<file path="src/rtl/instruction_fetch.sv">
// Purpose : instruction fetch stage with a 64 x 32-bit loadable instruction memory,
//           branch redirect and a halt on the all-ones word.
// Latency : one cycle from pc to instruction/instructionPC. A taken branch costs one invalid cycle.
// Backpressure: stall holds pc and the presented instruction. A taken branch overrides stall.
//
// Ports:
//   clock, reset          main clock, asynchronous active-high reset
//   stall                 hold fetch state and outputs
//   branch / unconditionalBranch / zeroFlag / branchInstruction / branchPC
//                         redirect request from the controller
//   imemWriteEnable / imemWriteAddress / imemWriteData
//                         instruction memory load port (usable in any state)
//   instruction / instructionPC / instructionValid
//                         fetched word, its address, and its valid flag
//   pc                    address of the next fetch
//   halted                high only in HALT
module instruction_fetch (
    input  logic        clock,
    input  logic        reset,
    input  logic        stall,
    input  logic        branch,
    input  logic        unconditionalBranch,
    input  logic        zeroFlag,
    input  logic [31:0] branchInstruction,
    input  logic [63:0] branchPC,
    input  logic        imemWriteEnable,
    input  logic [5:0]  imemWriteAddress,
    input  logic [31:0] imemWriteData,
    output logic [31:0] instruction,
    output logic [63:0] instructionPC,
    output logic        instructionValid,
    output logic [63:0] pc,
    output logic        halted
);

    typedef enum logic [1:0] {
        S_IDLE,
        S_FETCH,
        S_REDIRECT,
        S_HALT
    } state_t;

    localparam logic [31:0] HALT_WORD = 32'hFFFF_FFFF;

    state_t      state_q, state_d;
    logic [63:0] pc_q, pc_d;
    logic [63:0] ipc_q, ipc_d;
    logic [31:0] instr_q, instr_d;
    logic        vld_q, vld_d;
    logic        halted_q, halted_d;

    logic [31:0] mem [64];
    logic [31:0] rd_word;
    logic        cond_taken;
    logic        taken;
    logic [63:0] uncond_off;
    logic [63:0] cond_off;
    logic [63:0] target;
    logic        unused_bits;

    // Asynchronous read: a write on the same edge is seen only by the next fetch.
    assign rd_word = mem[pc_q[7:2]];

    // Bit 24 distinguishes CBNZ (1) from CBZ (0).
    assign cond_taken = branch && (branchInstruction[24] ? !zeroFlag : zeroFlag);
    assign taken      = unconditionalBranch || cond_taken;
    assign uncond_off = {{36{branchInstruction[25]}}, branchInstruction[25:0], 2'b00};
    assign cond_off   = {{43{branchInstruction[23]}}, branchInstruction[23:5], 2'b00};
    assign target     = branchPC + (unconditionalBranch ? uncond_off : cond_off);

    assign unused_bits = &{1'b0, branchInstruction[31:26], branchInstruction[4:0]};

    always_comb begin
        state_d  = state_q;
        pc_d     = pc_q;
        ipc_d    = ipc_q;
        instr_d  = instr_q;
        vld_d    = vld_q;
        halted_d = halted_q;
        case (state_q)
            S_IDLE: begin
                state_d = S_FETCH;
            end
            // REDIRECT is the bubble after a taken branch. Leaving it performs
            // the fetch at the new pc, so only one invalid cycle is seen.
            S_FETCH, S_REDIRECT: begin
                if (taken) begin
                    pc_d    = target;
                    vld_d   = 1'b0;
                    state_d = S_REDIRECT;
                end else if (!stall) begin
                    if (rd_word == HALT_WORD) begin
                        vld_d    = 1'b0;
                        halted_d = 1'b1;
                        state_d  = S_HALT;
                    end else begin
                        instr_d = rd_word;
                        ipc_d   = pc_q;
                        vld_d   = 1'b1;
                        pc_d    = pc_q + 64'd4;
                        state_d = S_FETCH;
                    end
                end
            end
            S_HALT: begin
                state_d = S_HALT;
            end
            default: begin
                state_d = S_IDLE;
            end
        endcase
    end

    always_ff @(posedge clock or posedge reset) begin
        if (reset) begin
            state_q  <= S_IDLE;
            pc_q     <= 64'd0;
            ipc_q    <= 64'd0;
            instr_q  <= 32'd0;
            vld_q    <= 1'b0;
            halted_q <= 1'b0;
        end else begin
            state_q  <= state_d;
            pc_q     <= pc_d;
            ipc_q    <= ipc_d;
            instr_q  <= instr_d;
            vld_q    <= vld_d;
            halted_q <= halted_d;
        end
    end

    // Memory contents survive reset so a program can be loaded before release.
    always_ff @(posedge clock) begin
        if (imemWriteEnable) begin
            mem[imemWriteAddress] <= imemWriteData;
        end
    end

    assign instruction      = instr_q;
    assign instructionPC    = ipc_q;
    assign instructionValid = vld_q;
    assign pc               = pc_q;
    assign halted           = halted_q;

endmodule

</file>
<file path="config.mk">
export PLATFORM = asap7
export DESIGN_NAME = instruction_fetch
export DESIGN_NICKNAME = d
export VERILOG_FILES = /design/src/rtl/instruction_fetch.sv
export SDC_FILE = /design/constraint.sdc
export NUM_CORES = 2
export LEC_CHECK = 0
export ABC_AREA = 0
export BUFFER_PORTS_ARGS = -buffer_cell BUFx2_ASAP7_75t_R
export CAP_MARGIN = 20
export CORE_MARGIN = 1.5
export CORE_UTILIZATION = 55
export CORNER = BC
export DETAILED_ROUTE_END_ITERATION = 8
export PLACE_DENSITY = 0.77
export SYNTH_ARGS = -nofsm -noshare
export SYNTH_HDL_FRONTEND = slang
export SYNTH_SLANG_ARGS = --single-unit
export TNS_END_PERCENT = 5
</file>
<file path="constraint.sdc">
# times in ps, capacitances in fF
create_clock -name clock -period 832 [get_ports clock]
set_input_delay 0 -clock clock [delete_from_list [all_inputs] [get_ports clock]]
set_output_delay 0 -clock clock [all_outputs]
set_load 2 [all_outputs]
</file>
==> flow_metrics.py <==
metrics = {
    "drt": {
        "drtPass1Iterations": 5,
        "vias": 109000,
        "wl_m3_um": 18900,
        "ant_nets": 0,
        "drc_errors": 0,
        "drt_iter0_drc": 3153,
        "routedWlPerCell_um": 3.03,
        "wl_m2_um": 13200,
        "wl_m4_um": 5410,
        "via_per_inst": 8.57,
        "drt-total-wl_um": 38600,
    },
    "yosys": {
        "synthCells": 11900,
        "synth_cell_types": 42,
        "ys.flop_type": "DFFHQNx1",
        "async_reset_ff_frac": 0.0741,
        "syn_area_per_cell_um2": 0.128,
        "yosysSeqAreaShare": 0.432,
        "ys_warn_count": 1,
        "synth_area_um2": 1530,
        "ys_seq_elements": 2212,
    },
    "critical_path": {
        "worstSetupPathType": "reg -> reg",
        "critical_path_required_ps": 905,
        "r2r_start": "pc[2]",
        "endpoint_kind": "flip-flop",
        "cp.arrival_ps": 829,
        "ff2ff_setup_slack_ps": 76,
        "reg2reg_depth": 17,
        "start_kind": "flip-flop",
        "reg2reg_to": "pc[14]",
        "critPathMaxFanout": 133,
    },
    "floorplan": {
        "die_area_um2": 3100,
        "start_util": 0.553,
        "rows": 194,
        "die_w_um": 55.7,
        "core_area_um2": 2760,
        "ios": 303,
        "die_h_um": 55.7,
    },
    "grt": {
        "first_global_vias": 95800,
        "grt_max_degree": 134,
        "grt_pass1_wl_um": 56200,
        "grt.total_usage": 0.143,
        "grt-ovfl-total": 0,
    },
    "clocking": {
        "clockBufferDepth": 3,
        "cts_setup_buffers": 0,
        "path_clk_slew_ps": 20,
        "htree_levels": 3,
        "cts_buffers": 107,
        "cts_root_buffer": "BUFx16f",
        "cts_tree": "done",
        "cts_num_sinks": 2212,
        "clk_latency_ps": 95,
    },
    "min_path": {
        "worstHoldPathType": "in -> reg",
        "hold_path_end": "mem[29][29]",
        "worst_hold_path.num_cells": 3,
        "worstHoldStart": "imemWriteData[29]",
    },
    "status": {
        "violations": "max-slew violations",
        "status": "complete, but fails checks",
    },
    "cells_and_area": {
        "final_util": 0.585,
        "synthToLayoutAreaGrowth_pct": 5.70,
        "drive_gt1_frac": 0.243,
        "layout.cells.non_filler": 12800,
        "layout.nets": 12200,
        "design_area_um2": 1610,
        "diodes": 0,
    },
    "timing": {
        "rsz0062_at_grt": "false",
        "max_freq_mhz": 1320,
        "fin_crit_ps": 756,
        "fin_crit_sh": 0.909,
        "skew_ps": 15.9,
        "hold_viol": 0,
        "slew_headroom": -0.271,
        "final-setup-viol-count": 0,
        "fin_ws_ps": 75.8,
        "tns_ps": 0,
        "drv_slew": 73,
        "worst_pin_slew_ps": 407,
    },
    "power": {
        "power.density_nw_per_um2": 10100,
        "sw_frac_of_total": 0.330,
        "leakage_nw": 984,
        "p_switching_mw": 5.35,
        "p_int_mw": 10.9,
        "p_seq_frac": 0.380,
        "irDropWorstVdd_mv": 5.47,
        "share_comb_of_total_power": 0.401,
        "p_clk_frac": 0.219,
    },
    "place": {
        "post_dp_cell_area_um2": 1510,
        "pre_cts_ws_ps": 170,
        "port-buffer-count": 296,
        "placed_cells": 12000,
        "dp_hpwl_um": 22800,
        "gp_congestion": 0.605,
    },
    "job": {
        "maxCapViolCount": 0,
    },
}
## flip-flops by register name, summed over array words and instances, names as in the netlist
signal and flops:
mem 2048, instructionPC 64, pc 64, instruction 32, state_q 2, halted 1, instructionValid 1
## how the worst max path moves through the flow
stage / from / slack, ps / cells after the start / endpoint
detailed placement: pc[4] / 170 / 14 / pc[58]
finish: pc[2] / 76 / 17 / pc[14]
CTS: pc[4] / 158 / 15 / pc[58]
floorplan: pc[3] / 401 / 15 / pc[58]
global placement: pc[4] / 174 / 14 / pc[58]
global route: pc[4] / 119 / 15 / pc[58]
## layout by cell type, fill, tap and decap left out, types with 44 or more instances in the layout
cell type    instances
DFFHQNx1          2048
AO221x1             57
INVx1              354
OR3x1              216
OA211x2            239
AO21x1            3030
BUFx24             109
OR2x2              119
BUFx3              144
AOI21x1             44
OR4x1               57
XNOR2x2             82
AND2x2             915
OAI21x1             81
OA21x2             171
TIEHIx1            164
NOR2x1            2113
DFFASRHQNx1        164
BUFx2              884
AO22x1             311
NAND2x1            325
AND3x1              94
## layout make-up
class / instances / area, µm²
sequential: 2212 / 659
inverter: 357 / 15.7
clock inverter: 40 / 5.13
clock buffer: 161 / 56.9
fill: 13000 / 1140
multi-input combinational: 8180 / 769
tie: 164 / 7.17
timing repair buffer: 1057 / 82.3
tap: 584 / 17.0
## critical path, cell delays in order, from the launching register on
cell	delay [ps]
DFFASRHQNx1	78
BUFx6f	33
BUFx6f	35
AND2x2	65
AO21x1	16
AO22x1	21
OR3x1	25
AO33x2	37
NOR2x1	22
AND4x1	26
AND4x1	23
NAND2x1	22
OA21x2	67
BUFx6f	37
OA211x2	38
BUFx2	15
AOI21x1	8
BUFx2	14
## layer usage
metal  global-route usage  part of all wire
M7               0.000302           0.00023
M6               0.000336           0.00047
M3                  0.300              0.49
M2                  0.336              0.34
M5                 0.0261             0.027
M4                 0.0331              0.14
## stage by stage
stage               total power [mW]  hold slack [ps]
global route                    16.6             9.18
finish                          16.2             9.06
CTS                             16.1            0.114
floorplan                       11.5             2.92
detailed placement              12.5             16.0
global placement                12.4             15.4
## power groups by stage
stage,combinational [mW],clock (mW),sequential (mW)
after floorplan,5.31,0,6.22
after global placement,6.17,0,6.27
after detailed placement,6.23,0,6.29
after CTS,6.40,3.55,6.17
after global routing,6.70,3.66,6.21
final,6.50,3.55,6.17
## synth_stat cells (5+ instances only)
| cell | count | area share |
|---|---|---|
| AO31x2 | 5 | 0.00076 |
| AND2x2 | 918 | 0.053 |
| INVx1 | 357 | 0.010 |
| XOR2x2 | 42 | 0.0044 |
| OAI21x1 | 81 | 0.0062 |
| DFFHQNx1 | 2048 | 0.39 |
| MAJx2 | 19 | 0.0016 |
| XNOR2x2 | 82 | 0.0086 |
| AOI22x1 | 35 | 0.0033 |
| AO32x1 | 27 | 0.0021 |
| OA21x2 | 171 | 0.011 |
| NAND2x1 | 325 | 0.019 |
| AO222x2 | 9 | 0.0010 |
| DFFASRHQNx1 | 164 | 0.041 |
| OR4x1 | 57 | 0.0038 |
| AO33x2 | 41 | 0.0039 |
| AND3x1 | 94 | 0.0054 |
| AO221x1 | 57 | 0.0054 |
| AND5x1 | 9 | 0.00069 |
| OA33x2 | 14 | 0.0013 |
| AOI21x1 | 44 | 0.0034 |
| AO22x1 | 311 | 0.027 |
| OR2x2 | 119 | 0.0068 |
| AO21x1 | 3031 | 0.17 |
| OR5x1 | 24 | 0.0018 |
| BUFx2 | 1130 | 0.054 |
| NOR2x1 | 2128 | 0.12 |
| OAI22x1 | 5 | 0.00048 |
| AND4x1 | 53 | 0.0035 |
| AOI211x1 | 10 | 0.0011 |
| OR3x1 | 216 | 0.012 |
| OA211x2 | 239 | 0.018 |
## what timing repair did
item,CTS,global route
endpoints found under the hold margin,2025,0
hold buffers,574,0
resized for setup,0,0
setup endpoints to repair,0,0
## cell families (layout without fill, tap and decap cells)
family	Yosys count	count (layout)	share of synthesized area
other	1	164	0.0000287
and+or+nand+nor	3947	3947	0.228
adders and majority gates	19	19	0.00163
AOI/OAI and AO/OA	4090	4090	0.261
DFF	2212	2212	0.432
buffers and inverters	1493	1615	0.0646
xor gates and xnor gates	124	124	0.0130
(Power assumes the default switching activity.)
